### src/rtl/axi4bus_pkg.sv
// Shared AXI4 read-path definitions: AR/R bundle layout, response codes,
// default-responder FSM states and an R-bundle packing helper.
package axi4bus_pkg;

    localparam int AR_W        = 77;
    localparam int R_W         = 75;

    localparam int AR_LEN_LSB  = 69;
    localparam int AR_LEN_W    = 8;
    localparam int AR_ADDR_LSB = 33;
    localparam int AR_ADDR_W   = 36;
    localparam int AR_ID_LSB   = 25;
    localparam int AR_ID_W     = 8;

    localparam int R_ID_LSB    = 67;
    localparam int R_ID_W      = 8;
    localparam int R_DATA_LSB  = 3;
    localparam int R_DATA_W    = 64;
    localparam int R_RESP_LSB  = 1;
    localparam int R_RESP_W    = 2;
    localparam int R_LAST_BIT  = 0;

    localparam logic [1:0] RESP_OKAY   = 2'b00;
    localparam logic [1:0] RESP_SLVERR = 2'b10;
    localparam logic [1:0] RESP_DECERR = 2'b11;

    typedef enum logic [0:0] {
        ST_IDLE  = 1'b0,
        ST_BURST = 1'b1
    } rd_state_e;

    function automatic logic [R_W-1:0] r_pack(
        input logic [R_ID_W-1:0]   id,
        input logic [R_DATA_W-1:0] data,
        input logic [R_RESP_W-1:0] resp,
        input logic                last
    );
        return {id, data, resp, last};
    endfunction

endpackage

### src/rtl/r_default_responder.sv
// Default AXI4 read slave: answers every unmapped AR with a full DECERR burst.
// Optional completed-burst counter output ERRCNT under `RDEFAULT_ERRCNT_EN`.
module r_default_responder
    import axi4bus_pkg::*;
#(
    parameter logic [63:0] DATA_FILL = 64'h0000000000000000,
    parameter logic [1:0]  RESP_CODE = 2'b11
) (
    input  logic          CLK,
    input  logic          RST,
    input  logic [76:0]   DATAi,
    input  logic          VALIDi,
    output logic          READYi,
    output logic [74:0]   DATAo,
    output logic          VALIDo,
`ifdef RDEFAULT_ERRCNT_EN
    output logic [15:0]   ERRCNT,
`endif
    input  logic          READYo
);

    rd_state_e        state_q, state_d;
    logic [7:0]       id_q, id_d;
    logic [7:0]       len_q, len_d;
    logic [7:0]       beat_q, beat_d;
    logic             valid_q, valid_d;
    logic             ready_q, ready_d;
    logic [R_W-1:0]   data_q, data_d;
    logic [7:0]       beat_inc_s;
    logic [7:0]       ar_id_s;
    logic [7:0]       ar_len_s;
    logic             hs_last_s;
    logic             unused_ar_s;

    assign ar_id_s    = DATAi[AR_ID_LSB +: AR_ID_W];
    assign ar_len_s   = DATAi[AR_LEN_LSB +: AR_LEN_W];
    assign beat_inc_s = beat_q + 8'd1;
    assign unused_ar_s = ^{DATAi[AR_ADDR_LSB +: AR_ADDR_W], DATAi[AR_ID_LSB-1:0]};

    // Next-state, beat counter and registered R-channel outputs.
    always_comb begin
        state_d   = state_q;
        id_d      = id_q;
        len_d     = len_q;
        beat_d    = beat_q;
        valid_d   = valid_q;
        ready_d   = ready_q;
        data_d    = data_q;
        hs_last_s = 1'b0;
        case (state_q)
            ST_IDLE: begin
                if (VALIDi && ready_q) begin
                    state_d = ST_BURST;
                    id_d    = ar_id_s;
                    len_d   = ar_len_s;
                    beat_d  = 8'd0;
                    valid_d = 1'b1;
                    ready_d = 1'b0;
                    data_d  = r_pack(ar_id_s, DATA_FILL, RESP_CODE, ar_len_s == 8'd0);
                end else begin
                    state_d = ST_IDLE;
                end
            end
            ST_BURST: begin
                if (valid_q && READYo) begin
                    if (data_q[R_LAST_BIT]) begin
                        // Counter is cleared rather than incremented so LEN=255 never wraps.
                        hs_last_s = 1'b1;
                        state_d   = ST_IDLE;
                        beat_d    = 8'd0;
                        valid_d   = 1'b0;
                        ready_d   = 1'b1;
                        data_d    = {R_W{1'b0}};
                    end else begin
                        beat_d = beat_inc_s;
                        data_d = r_pack(id_q, DATA_FILL, RESP_CODE, beat_inc_s == len_q);
                    end
                end else begin
                    state_d = ST_BURST;
                end
            end
            default: begin
                state_d = ST_IDLE;
                beat_d  = 8'd0;
                valid_d = 1'b0;
                ready_d = 1'b1;
                data_d  = {R_W{1'b0}};
            end
        endcase
    end

    // State and output registers.
    always_ff @(posedge CLK or posedge RST) begin
        if (RST) begin
            state_q <= ST_IDLE;
            id_q    <= 8'd0;
            len_q   <= 8'd0;
            beat_q  <= 8'd0;
            valid_q <= 1'b0;
            ready_q <= 1'b1;
            data_q  <= {R_W{1'b0}};
        end else begin
            state_q <= state_d;
            id_q    <= id_d;
            len_q   <= len_d;
            beat_q  <= beat_d;
            valid_q <= valid_d;
            ready_q <= ready_d;
            data_q  <= data_d;
        end
    end

    assign READYi = ready_q;
    assign VALIDo = valid_q;
    assign DATAo  = data_q;

`ifdef RDEFAULT_ERRCNT_EN
    logic [15:0] errcnt_q, errcnt_d;

    // Saturating count of completed DECERR bursts.
    always_comb begin
        errcnt_d = errcnt_q;
        if (hs_last_s && (errcnt_q != 16'hFFFF)) begin
            errcnt_d = errcnt_q + 16'd1;
        end else begin
            errcnt_d = errcnt_q;
        end
    end

    // Error counter register.
    always_ff @(posedge CLK or posedge RST) begin
        if (RST) begin
            errcnt_q <= 16'd0;
        end else begin
            errcnt_q <= errcnt_d;
        end
    end

    assign ERRCNT = errcnt_q;
`else
    logic unused_hs_s;
    assign unused_hs_s = hs_last_s;
`endif

endmodule

### config.mk
export PLATFORM = asap7
export DESIGN_NAME = r_default_responder
export DESIGN_NICKNAME = d
export VERILOG_FILES = /design/src/rtl/axi4bus_pkg.sv /design/src/rtl/r_default_responder.sv
export SDC_FILE = /design/constraint.sdc
export NUM_CORES = 1
export LEC_CHECK = 0
export BUFFER_PORTS_ARGS = -buffer_cell BUFx3_ASAP7_75t_R
export CORE_ASPECT_RATIO = 0.9
export CORE_MARGIN = 1
export CORE_UTILIZATION = 35
export CORNER = TC
export DETAILED_ROUTE_END_ITERATION = 7
export HOLD_SLACK_MARGIN = 8.0
export PLACE_DENSITY = 0.67
export SLEW_MARGIN = 20
export SYNTH_ARGS = -nofsm -noshare
export SYNTH_HDL_FRONTEND = slang
export SYNTH_SLANG_ARGS = --single-unit
### constraint.sdc
# times in ps, capacitances in fF
create_clock -name CLK -period 290 [get_ports CLK]
set_input_delay 58 -clock CLK [delete_from_list [all_inputs] [get_ports CLK]]
set_output_delay 58 -clock CLK [all_outputs]
set_load 2 [all_outputs]
# Word level (Yosys, flattened, before mapping)
# Index checks and enable logic that the tools add are counted.
# Widths: inputs -> output; s select.
word_totals:
  register_bits: 102
  input_bits: 81
  output_inout_bits: 77
  elab_cells: 39
op_classes:
  n_addsub: 1
  n_eq_ne: 4
  n_mux: 20
  n_bitwise: 1
  reduce_logical: 6
ops:
  columns: ["operator", "count"]
  rows:
  - ["$mux 75", 3]
  - ["$pmux 75 s2", 1]
  - ["$mux 8", 3]
  - ["$pmux 8 s2", 1]
  - ["$mux 1", 9]
  - ["$add 8x1->8 const B", 1]
  - ["$eq 8x8->1", 1]
  - ["$logic_not 8->1", 1]
  - ["$pmux 1 s2", 3]
  - ["$ne 2x1->1 const B", 2]
  - ["$reduce_and 2->1", 2]
  - ["$reduce_and 3->1", 1]
  - ["$logic_and 1x1->1", 2]
  - ["$ne 2x2->1 const B", 1]
  - ["$not 1->1", 1]

# Depth between registers and ports, before layout
# Gate-level depths: netlist of the first run.
depth:
  ltp_word: 5
  ltp_mapped: 7
  depth_no_buf: 6

# Worst setup path after synthesis of the first run
# Ideal clock, no wire load.
synth_timing:
  path_kind: "flip-flop to flip-flop"
  from: "reg beat_q[1]"
  to: "reg data_q[0] (netlist: DATAo[0])"
  setup_ps: 8.4
  arrival_ps: 259.2
  t_required_ps: 281.6
  setup_slack_ps: 22.4
  path_stages_with_launch: 7
  n_path_buf: 0
  synth_period_minus_slack_ps: 267.6
  path_cell_list: "DFFASRHQNx1 -> OR4x2 -> OR3x2 -> MAJx2 -> NAND2x2 -> OAI21x1 -> AO21x2"
synth_via:
  elab_chain_len: 5
synth_rtl:
  columns: ["item", "line", "text"]
  rows:
  - ["start: declaration", "r_default_responder.sv:25", "logic [7:0] beat_q, beat_d;"]
  - ["start signal: assignment", "r_default_responder.sv:106", "beat_q <= beat_d;"]
  - ["$add 8x1->8", "r_default_responder.sv:37", "assign beat_inc_s = beat_q + 8'd1;"]
  - ["$eq 8x8->1", "r_default_responder.sv:76", "data_d = r_pack(id_q, DATA_FILL, RESP_CODE, beat_inc_s == len_q);"]
  - ["$mux 75", "r_default_responder.sv:66", "if (data_q[R_LAST_BIT]) begin"]
  - ["$mux 75", "r_default_responder.sv:65", "if (valid_q && READYo) begin"]
  - ["$pmux 75 s2", "r_default_responder.sv:50", "case (state_q)"]
  - ["end signal: assignment", "r_default_responder.sv:101", "data_q <= {R_W{1'b0}};"]
  - ["end signal: assignment", "r_default_responder.sv:109", "data_q <= data_d;"]
  - ["end: declaration", "r_default_responder.sv:28", "logic [R_W-1:0] data_q, data_d;"]
# No other way between the ends. The select of a mux whose other input is x is not followed.
# A chain may end at the register's enable or synchronous reset.

# Worst setup path after layout of the first run
layout_timing:
  from: "reg state_q"
  to: "reg beat_q[6]"
layout_via:
  elab_chain_len: 3
  elab_cells_between_ends: 5
  cone_classes: "eq/ne (2); mux (1); bitwise (1); reduce/logical (1)"
layout_rtl:
  columns: ["item", "line", "text"]
  rows:
  - ["start: declaration", "r_default_responder.sv:22", "rd_state_e state_q, state_d;"]
  - ["start signal: assignment", "r_default_responder.sv:103", "state_q <= state_d;"]
  - ["$not 1->1 (no source line)", null, null]
  - ["$ne 2x2->1 (no source line)", null, null]
  - ["$reduce_and 2->1 (no source line)", null, null]
# Parallel ways exist; a longest one is shown, timed or not.

==> impl_metrics.py, run 1 <==
metrics = {
    "run_status": {
        "status": "completed",
    },
    "grt": {
        "grt_max_degree": 23,
        "overflow": 0,
        "grt_usage": 0.0592,
        "grt_first_pass_wirelength_mm": 1.02,
        "grt_pass1_vias": 2200,
    },
    "drt": {
        "wl_m2_microns": 226,
        "drc": 0,
        "dr_total_vias": 2240,
        "vias_per_cell": 5.63,
        "wl_per_cell_microns": 1.62,
        "dr_wl_m3_microns": 281,
        "drtPass1Iterations": 4,
        "wl_m4_microns": 96,
        "final_antenna_net_count": 0,
        "drtIter0Drc": 23,
        "drt_wl_total_microns": 644,
    },
    "synth": {
        "async_reset_ff_frac": 1.00,
        "syn_inst": 252,
        "ys_warn_count": 1,
        "synth_top_area_frac": 0.431,
        "synth_compound_area_frac": 0.212,
        "yosysTopAreaCell": "DFFASRHQNx1",
        "syn_avg_cell_area_sq_um": 0.129,
        "syn_area_sq_um": 32.6,
        "seq_area_frac_synth": 0.431,
        "ys.flop_type": "DFFASRHQNx1",
        "synth_comb_area_leader": "compound AO/OA/AOI/OAI gates",
        "synth_fa_ha_area_frac": 0.00403,
        "yosys.cell_types.count": 31,
        "synthTopCellsByArea": "DFFASRHQNx1 43%, BUFx2 16%, OA21x2 6.3%",
        "synthXorXnorAreaFrac": 0.0394,
        "ys_seq_elements": 37,
        "synthSimpleGateAreaFrac": 0.0994,
    },
    "timing": {
        "grt_setup_unrepaired": "false",
        "finClkSkew_ps": 6.02,
        "fin_ws_ps": 14.0,
        "final_max_slew_viol_count": 0,
        "finalSetupViolCount": 0,
        "setup-tns-final_ps": 0,
        "worst_pin_slew_ps": 139,
        "max_freq_ghz": 3.62,
        "hold_ws_ps": 17.2,
        "slew_headroom": 0.565,
        "fin_crit_sh": 0.952,
        "hold_viol_final": 0,
        "period_needed_ps": 276,
    },
    "hold_path": {
        "min_path_type": "primary input to register",
        "min_path_cells": 2,
    },
    "cts": {
        "numClockSinks": 37,
        "ctsHoldBuffers": 0,
        "tritoncts.num_buffers": 5,
        "path_clk_slew_ps": 39,
        "post_cts_resized": 0,
        "cts_setup_buffers": 0,
        "clock-root-buffer": "BUFx2",
        "clock_latency_ps": 55,
        "clock_path_buffers": 2,
        "htreeDepth": 2,
        "cts_tree": "built",
    },
    "worst_setup_path": {
        "critPathRequiredTime_ps": 328,
        "reg2reg_depth": 7,
        "crit_arrival_ps": 314,
        "endpoint_kind": "register",
        "critPathLaunchType": "register",
        "path_class": "register to register",
        "crit_fanout": 17,
    },
    "die": {
        "dieArea_sq_um": 136,
        "row_count": 33,
        "ioPinCount": 158,
        "die_w_microns": 12.2,
        "initial_core_util": 0.362,
        "coreArea_sq_um": 90.0,
        "fp.dieH_microns": 11.1,
    },
    "place": {
        "dp_hpwl_microns": 510,
        "port_buffers": 32,
        "placed_cells": 390,
        "globalplace.congestion": 0.533,
        "preCtsSetupSlack_ps": 16.8,
    },
    "finish": {
        "final_util": 0.426,
        "antenna_cells": 0,
        "drive_above_1_share": 0.307,
        "final_nets": 412,
        "area_growth_syn_to_layout_pct": 17.8,
        "instances_no_fill": 398,
    },
    "pwr": {
        "cellPowerDensity_nw_per_um2": 20400,
        "swShare": 0.356,
        "p_seq_frac": 0.363,
        "p_leak_uw": 0.0246,
        "power_frac_clock": 0.130,
        "p_sw_uw": 278,
        "internal_power_uw": 503,
        "peakVddDrop_mv": 4.26,
        "pwr-share-comb": 0.507,
    },
    "run": {
        "cap_violations": 0,
    },
}
-- per-layer routing --
metal	global-route usage	up-vias	share of wire
M7	0	-	0
M6	0	0	0
M5	0.0213	0	0.062
M4	0.0329	56	0.15
M3	0.107	195	0.44
M2	0.132	1166	0.35
M1	-	823	-
-- through the flow --
stage | cell area, sq um | power (uW)
global route | 38.3 | 812
global placement | 37.5 | 681
finish | 38.3 | 782
detailed placement | 37.5 | 687
floorplan | 36.9 | 617
CTS | 38.3 | 784
-- path summary, 6_finish.rpt --
kind	end	startpoint	slack, ps
hold / removal	id_q[5]	DATAi[30]	17
hold reg to reg	READYi	READYi	59
min in group asynchronous	DATAo[68]	RST	28
max in group asynchronous	state_q	RST	176
setup / recovery	beat_q[6]	state_q	14
setup reg to reg	beat_q[6]	state_q	14
-- registers in the layout, summed over array words and instances (netlist names) --
name / flops
state_q: 1
VALIDo: 1
id_q: 8
READYi: 1
beat_q: 8
len_q: 8
DATAo: 10
-- power by group through the flow --
| stage | logic [uW] | clock network [uW] | registers (uW) |
|---|---|---|---|
| 2_1_floorplan | 329 | 0 | 289 |
| 3_3_place_gp | 392 | 0 | 289 |
| 3_5_place_dp | 397 | 0 | 289 |
| 4_1_cts | 398 | 102 | 284 |
| 5_1_grt | 417 | 106 | 289 |
| 6_report | 396 | 102 | 284 |
-- layout make-up --
type / count / area, sq um
Fill cell: 524 / 51.6
Tap cell: 66 / 1.92
Clock buffer: 7 / 0.773
Timing Repair Buffer: 47 / 4.17
Multi-Input combinational cell: 107 / 11.5
Tie cell: 101 / 4.42
Sequential cell: 37 / 14.0
Inverter: 32 / 1.40
Clock inverter: 1 / 0.0875
-- cells in the final DEF (no fill, tap or decap), drive strengths merged --
cell type  count
AND2           3
AND3           5
AND4           2
AO21          24
AO222          8
AO32           4
AOI21          1
AOI211         1
BUF           54
DFFASRHQN     37
INV           33
MAJ            1
NAND2         10
NOR2           5
OA21          20
OA211          1
OAI21          4
OR2            2
OR3            5
OR4            2
OR5            1
TIEHI         37
TIELO         64
XNOR2          6
XOR2           2
-- cell families after synthesis --
family | after synthesis
adders and majority gates | 1
and+or+nand+nor | 35
AOI/OAI and AO/OA | 63
buffers and inverters | 106
DFF | 37
other | 2
xor gates and xnor gates | 8
-- critical path, stage by stage, from the launching register on --
cell and delay (ps):
DFFASRHQNx1 78, AND2x2 32, BUFx3 28, NAND2x1 18, AND2x2 24, BUFx3 32
AO21x1 24, OA21x2 20
-- cells in the mapped netlist, drive strengths merged (2+ instances only) --
library cell / instances
OR3: 5
XNOR2: 6
DFFASRHQN: 37
NAND2: 10
INV: 32
OA21: 20
AO32: 4
AO21: 24
OAI21: 4
AND3: 5
AND4: 2
XOR2: 2
AND2: 3
OR2: 2
AO222: 8
BUF: 74
NOR2: 5
OR4: 2
No activity file was read; power rests on OpenSTA's default activity.
==> inputs of run 2 (changes only) <==
- REMOVE_ABC_BUFFERS: default -> 1
==> run 2 against run 1 <==
  * Utilization is 0.18 points lower
  * Register-to-register slack hardly changed
  * Worst setup slack got worse by 1.5 ps
  * Clock skew is essentially flat
  * Wire length is 0.62% higher
  * Via count down 0.36%
  * Critical endpoint is now VALIDo
==> impl_metrics.py, run 2 (synthesized netlist as in run 1, its figures left out) <==
metrics = {
    "die": {
        "coreArea_sq_um": 90.0,
        "row_count": 33,
        "fp.dieH_microns": 11.1,
        "dieArea_sq_um": 136,
        "die_w_microns": 12.2,
        "initial_core_util": 0.362,
        "ioPinCount": 158,
    },
    "drt": {
        "dr_total_vias": 2232,
        "final_antenna_net_count": 0,
        "drtPass1Iterations": 4,
        "vias_per_cell": 5.64,
        "wl_per_cell_microns": 1.64,
        "drc": 0,
        "drtIter0Drc": 71,
        "drt_wl_total_microns": 648,
    },
    "grt": {
        "grtUsagem3": 0.110,
        "grt_max_degree": 38,
        "use_m4": 0.0293,
        "grt_pass1_vias": 2194,
        "overflow": 0,
        "grt_usage": 0.0578,
        "grt_first_pass_wirelength_mm": 1.02,
        "use_m2": 0.124,
        "gr-max-usage-layer": "M2",
    },
    "cts": {
        "htreeDepth": 2,
        "ctsHoldBuffers": 0,
        "cts_setup_buffers": 0,
        "clock_path_buffers": 2,
        "clock_latency_ps": 53,
        "cts_tree": "built",
        "clock-root-buffer": "BUFx2",
        "path_clk_slew_ps": 37,
        "tritoncts.num_buffers": 5,
        "numClockSinks": 37,
    },
    "worst_setup_path": {
        "crit_end": "VALIDo",
        "crit_path_start": "state_q",
        "crit_arrival_ps": 317,
        "endpoint_kind": "register",
        "worst-r2r-setup-slack_ps": 13,
        "reg2reg_to": "VALIDo",
        "critPathLaunchType": "register",
        "crit_fanout": 17,
        "path_class": "register to register",
        "critPathRequiredTime_ps": 329,
        "reg2reg_depth": 7,
        "rr_startpoint": "state_q",
    },
    "pwr": {
        "peakVddDrop_mv": 5.20,
        "p_sw_uw": 278,
        "p_leak_uw": 0.0244,
        "power_frac_clock": 0.128,
        "p_seq_frac": 0.362,
        "internal_power_uw": 507,
        "cellPowerDensity_nw_per_um2": 20500,
        "swShare": 0.354,
        "pwr-share-comb": 0.510,
    },
    "finish": {
        "final_util": 0.424,
        "final_nets": 410,
        "largest_reg_flops": 10,
        "antenna_cells": 0,
        "final_cell_mix": "64 x TIELOx1, 43 x BUFx3, 37 x DFFASRHQNx1, 37 x TIEHIx1, 32 x INVx1",
        "layout_commonest_cell": "TIELOx1",
        "area_growth_syn_to_layout_pct": 17.3,
        "final_area_sq_um": 38.2,
        "drive_above_1_share": 0.303,
    },
    "timing": {
        "hold_viol_final": 0,
        "setup-tns-final_ps": 0,
        "hold_ws_ps": 19.1,
        "fin_crit_sh": 0.957,
        "fin_ws_ps": 12.6,
        "finalSetupViolCount": 0,
        "slew_headroom": 0.635,
        "grt_setup_unrepaired": "false",
        "period_needed_ps": 277,
        "final_max_slew_viol_count": 0,
        "finClkSkew_ps": 6.00,
        "worst_pin_slew_ps": 117,
        "max_freq_ghz": 3.60,
    },
    "hold_path": {
        "min_path_type": "primary input to register",
    },
    "place": {
        "post_dp_cell_area_sq_um": 37.3,
        "globalplace.congestion": 0.522,
        "preCtsSetupSlack_ps": 13.7,
        "port_buffers": 32,
        "dp_hpwl_microns": 488,
    },
    "run_status": {
        "status": "completed",
    },
    "run": {
        "cap_violations": 0,
    },
}
-- run 2: through the flow --
| stage | instances | total power, uW |
|---|---|---|
| CTS | 396 | 786 |
| global placement | 388 | 684 |
| detailed placement | 388 | 688 |
| global route | 396 | 815 |
| finish | 396 | 785 |
| floorplan | 277 | 586 |
-- run 2: critical path, stage by stage (launching register included) --
cell and delay, ps:
DFFASRHQNx1 78, AND2x2 32, BUFx3 28, NAND2x1 19
AND2x2 25, BUFx4f 30, AO21x1 27, AO21x1 23
-- run 2: area by class of cell --
cell class / count / area [sq um]
Fill cell: 489 / 51.8
Sequential cell: 37 / 14.0
Multi-Input combinational cell: 107 / 11.5
Tie cell: 101 / 4.42
Timing Repair Buffer: 45 / 4.02
Tap cell: 66 / 1.92
Inverter: 32 / 1.40
Clock buffer: 8 / 0.846
-- run 2: worst min path at each step --
stage	to	cells past startpoint	slack, ps	start
after floorplan	READYi	1	56	READYi
after global placement	READYi	1	59	READYi
after detailed placement	READYi	1	59	READYi
after CTS	id_q[5]	2	20	DATAi[30]
after global routing	id_q[2]	2	17	DATAi[27]
final	id_q[1]	2	19	DATAi[26]
-- run 2: per-layer routing --
metal  vias up  part of all wire  wire length, microns
M1         819                 -                     -
M5           0             0.065                    42
M3         172              0.45                   294
M2        1179              0.35                   229
M6           0                 0                     0
M7           -                 0                     0
M4          62              0.13                    81
-- run 2: power by group through the flow --
stage	Clock [uW]	Combinational, uW	Sequential (uW)
2_1_floorplan	0	294	292
3_3_place_gp	0	394	289
3_5_place_dp	0	399	289
4_1_cts	101	401	284
5_1_grt	104	422	289
6_report	100	400	284
-- run 2: what timing repair did --
action / 4_1_cts / 5_1_grt
setup endpoints to repair: 0 / 1
hold endpoints to repair: 0 / 0
resized for setup: 0 / 1
==> inputs of run 3 (changes only) <==
- CTS_CLUSTER_SIZE: default -> 10
- PLACE_DENSITY: 0.67 -> 0.69
- RECOVER_POWER: default -> 100
==> run 3 against run 2 <==
  * Largest power group unchanged
  * Maximum frequency down 0.78%
  * Non-clock buffer count is the same
  * Critical endpoint is now beat_q[1]
  * Hold slack better by 2.7 ps
==> impl_metrics.py, run 3 (synthesized netlist as in run 1, its figures left out) <==
metrics = {
    "grt": {
        "grt_usage": 0.0540,
        "grt_pass1_vias": 2041,
        "grt_first_pass_wirelength_microns": 943,
        "grt_max_degree": 38,
        "overflow": 0,
    },
    "die": {
        "fp.dieH_microns": 11.1,
        "die_w_microns": 12.2,
        "initial_core_util": 0.362,
        "dieArea_sq_um": 136,
        "row_count": 33,
        "coreArea_sq_um": 90.0,
        "ioPinCount": 158,
    },
    "worst_setup_path": {
        "crit_arrival_ps": 314,
        "path_cells": "INVx1 > AO32x1 > AND3x1 > BUFx3 > AND3x1 > AO21x1",
        "crit_buf_inv": 2,
        "path_class": "register to register",
        "crit_slowest_cell": "DFFASRHQNx1",
        "crit_fanout": 13,
        "critPathLaunchType": "register",
        "crit_family": "flip-flops",
        "critPathRequiredTime_ps": 324,
        "cp_common_cell": "AND3x1",
        "endpoint_kind": "register",
        "cpPeakStageDelay_ps": 78,
    },
    "cts": {
        "numClockSinks": 37,
        "clock_latency_ps": 52,
        "cts_tree": "built",
        "cts_setup_buffers": 0,
        "tritoncts.num_buffers": 5,
        "path_clk_slew_ps": 33,
        "ctsHoldBuffers": 0,
        "post_cts_resized": 0,
        "clock_path_buffers": 2,
        "htreeDepth": 2,
        "clock-root-buffer": "BUFx2",
    },
    "timing": {
        "grt_setup_unrepaired": "false",
        "period_needed_ps": 280,
        "max_freq_ghz": 3.58,
        "finalSetupViolCount": 0,
        "finClkSkew_ps": 5.06,
        "fin_crit_sh": 0.964,
        "final_max_slew_viol_count": 0,
        "hold_viol_final": 0,
        "slew_headroom": 0.491,
        "worst_pin_slew_ps": 163,
    },
    "finish": {
        "antenna_cells": 0,
        "largest_reg_flops": 10,
        "final_area_sq_um": 37.6,
        "final_cell_mix": "64 x TIELOx1, 37 x DFFASRHQNx1, 37 x TIEHIx1",
        "final_nets": 410,
        "instances_no_fill": 395,
        "layout_commonest_cell": "TIELOx1",
        "drive_above_1_share": 0.301,
        "final_util": 0.418,
        "area_growth_syn_to_layout_pct": 15.5,
    },
    "pwr": {
        "peakVddDrop_mv": 5.33,
        "cellPowerDensity_nw_per_um2": 19900,
        "p_leak_uw": 0.0231,
    },
    "drt": {
        "drc": 0,
        "wl_per_cell_microns": 1.56,
        "final_antenna_net_count": 0,
        "drtIter0Drc": 14,
        "dr_total_vias": 2218,
        "vias_per_cell": 5.62,
        "drt_wl_total_microns": 616,
        "drtPass1Iterations": 2,
    },
    "run": {
        "cap_violations": 0,
    },
    "run_status": {
        "status": "completed",
    },
    "place": {
        "dp_hpwl_microns": 479,
        "globalplace.congestion": 0.535,
        "port_buffers": 32,
        "post_dp_cell_area_sq_um": 37.3,
        "placed_cells": 388,
    },
    "hold_path": {
        "min_path_type": "primary input to register",
    },
}
==> run 3: cell count changes in the layout (fill, tap and decap cells not counted) <==
cell | previous run | this run
BUFx10 | 2 | 0
BUFx6f | 1 | 0
BUFx4f | 1 | 0
BUFx8 | 0 | 1
BUFx2 | 6 | 25
BUFx3 | 43 | 26
==> run 3: final cells by class <==
cell class,instances,area (sq um)
Fill cell,491,52.4
Sequential cell,37,14.0
Multi-Input combinational cell,107,11.5
Tie cell,101,4.42
Timing Repair Buffer,45,3.66
Tap cell,66,1.92
Inverter,32,1.40
Clock buffer,7,0.612
==> run 3: worst reg2reg max path, stage by stage, from the launching register on <==
cell         delay [ps]
DFFASRHQNx1          78
INVx1                36
AO32x1               36
AND3x1               33
BUFx3                34
AND3x1               29
AO21x1               16
==> run 3: metal layers <==
layer | up-vias | global-route usage | wire [microns]
M7 | - | 0 | 0
M6 | 0 | 0 | 0
M5 | 0 | 0.0192 | 34
M4 | 50 | 0.0293 | 79
M3 | 176 | 0.0920 | 253
M2 | 1174 | 0.127 | 250
M1 | 818 | - | -
==> run 3: path summary, 6_finish.rpt <==
path,cells after the start,slack (ps),start,endpoint
worst max register to register,6,10,state_q,beat_q[1]
worst min register to register,1,57,READYi,READYi
worst min-delay path,2,22,DATAi[73],len_q[4]
worst max-delay path,6,10,state_q,beat_q[1]
min in group asynchronous,3,54,RST,DATAo[0]
max in group asynchronous,3,166,RST,READYi
==> run 3: where the power goes <==
part | internal, uW | total, uW | switching [uW] | leakage, uW
sequential | 244 | 284 | 39.7 | 0.00649
clock | 32.5 | 79.2 | 46.7 | 0.000648
combinational | 199 | 383 | 184 | 0.0159
total | 476 | 746 | 270 | 0.0231
==> run 3: through the flow <==
stage	power, uW	setup TNS, ps	hold WS (ps)	setup slack [ps]
6_report	746	0	21.8	10.4
5_1_grt	776	0	17.6	3.25
3_3_place_gp	681	0	58.3	17.8
3_5_place_dp	685	0	58.7	17.0
4_1_cts	762	0	20.6	10.5
2_1_floorplan	586	-399	56.4	-54.5
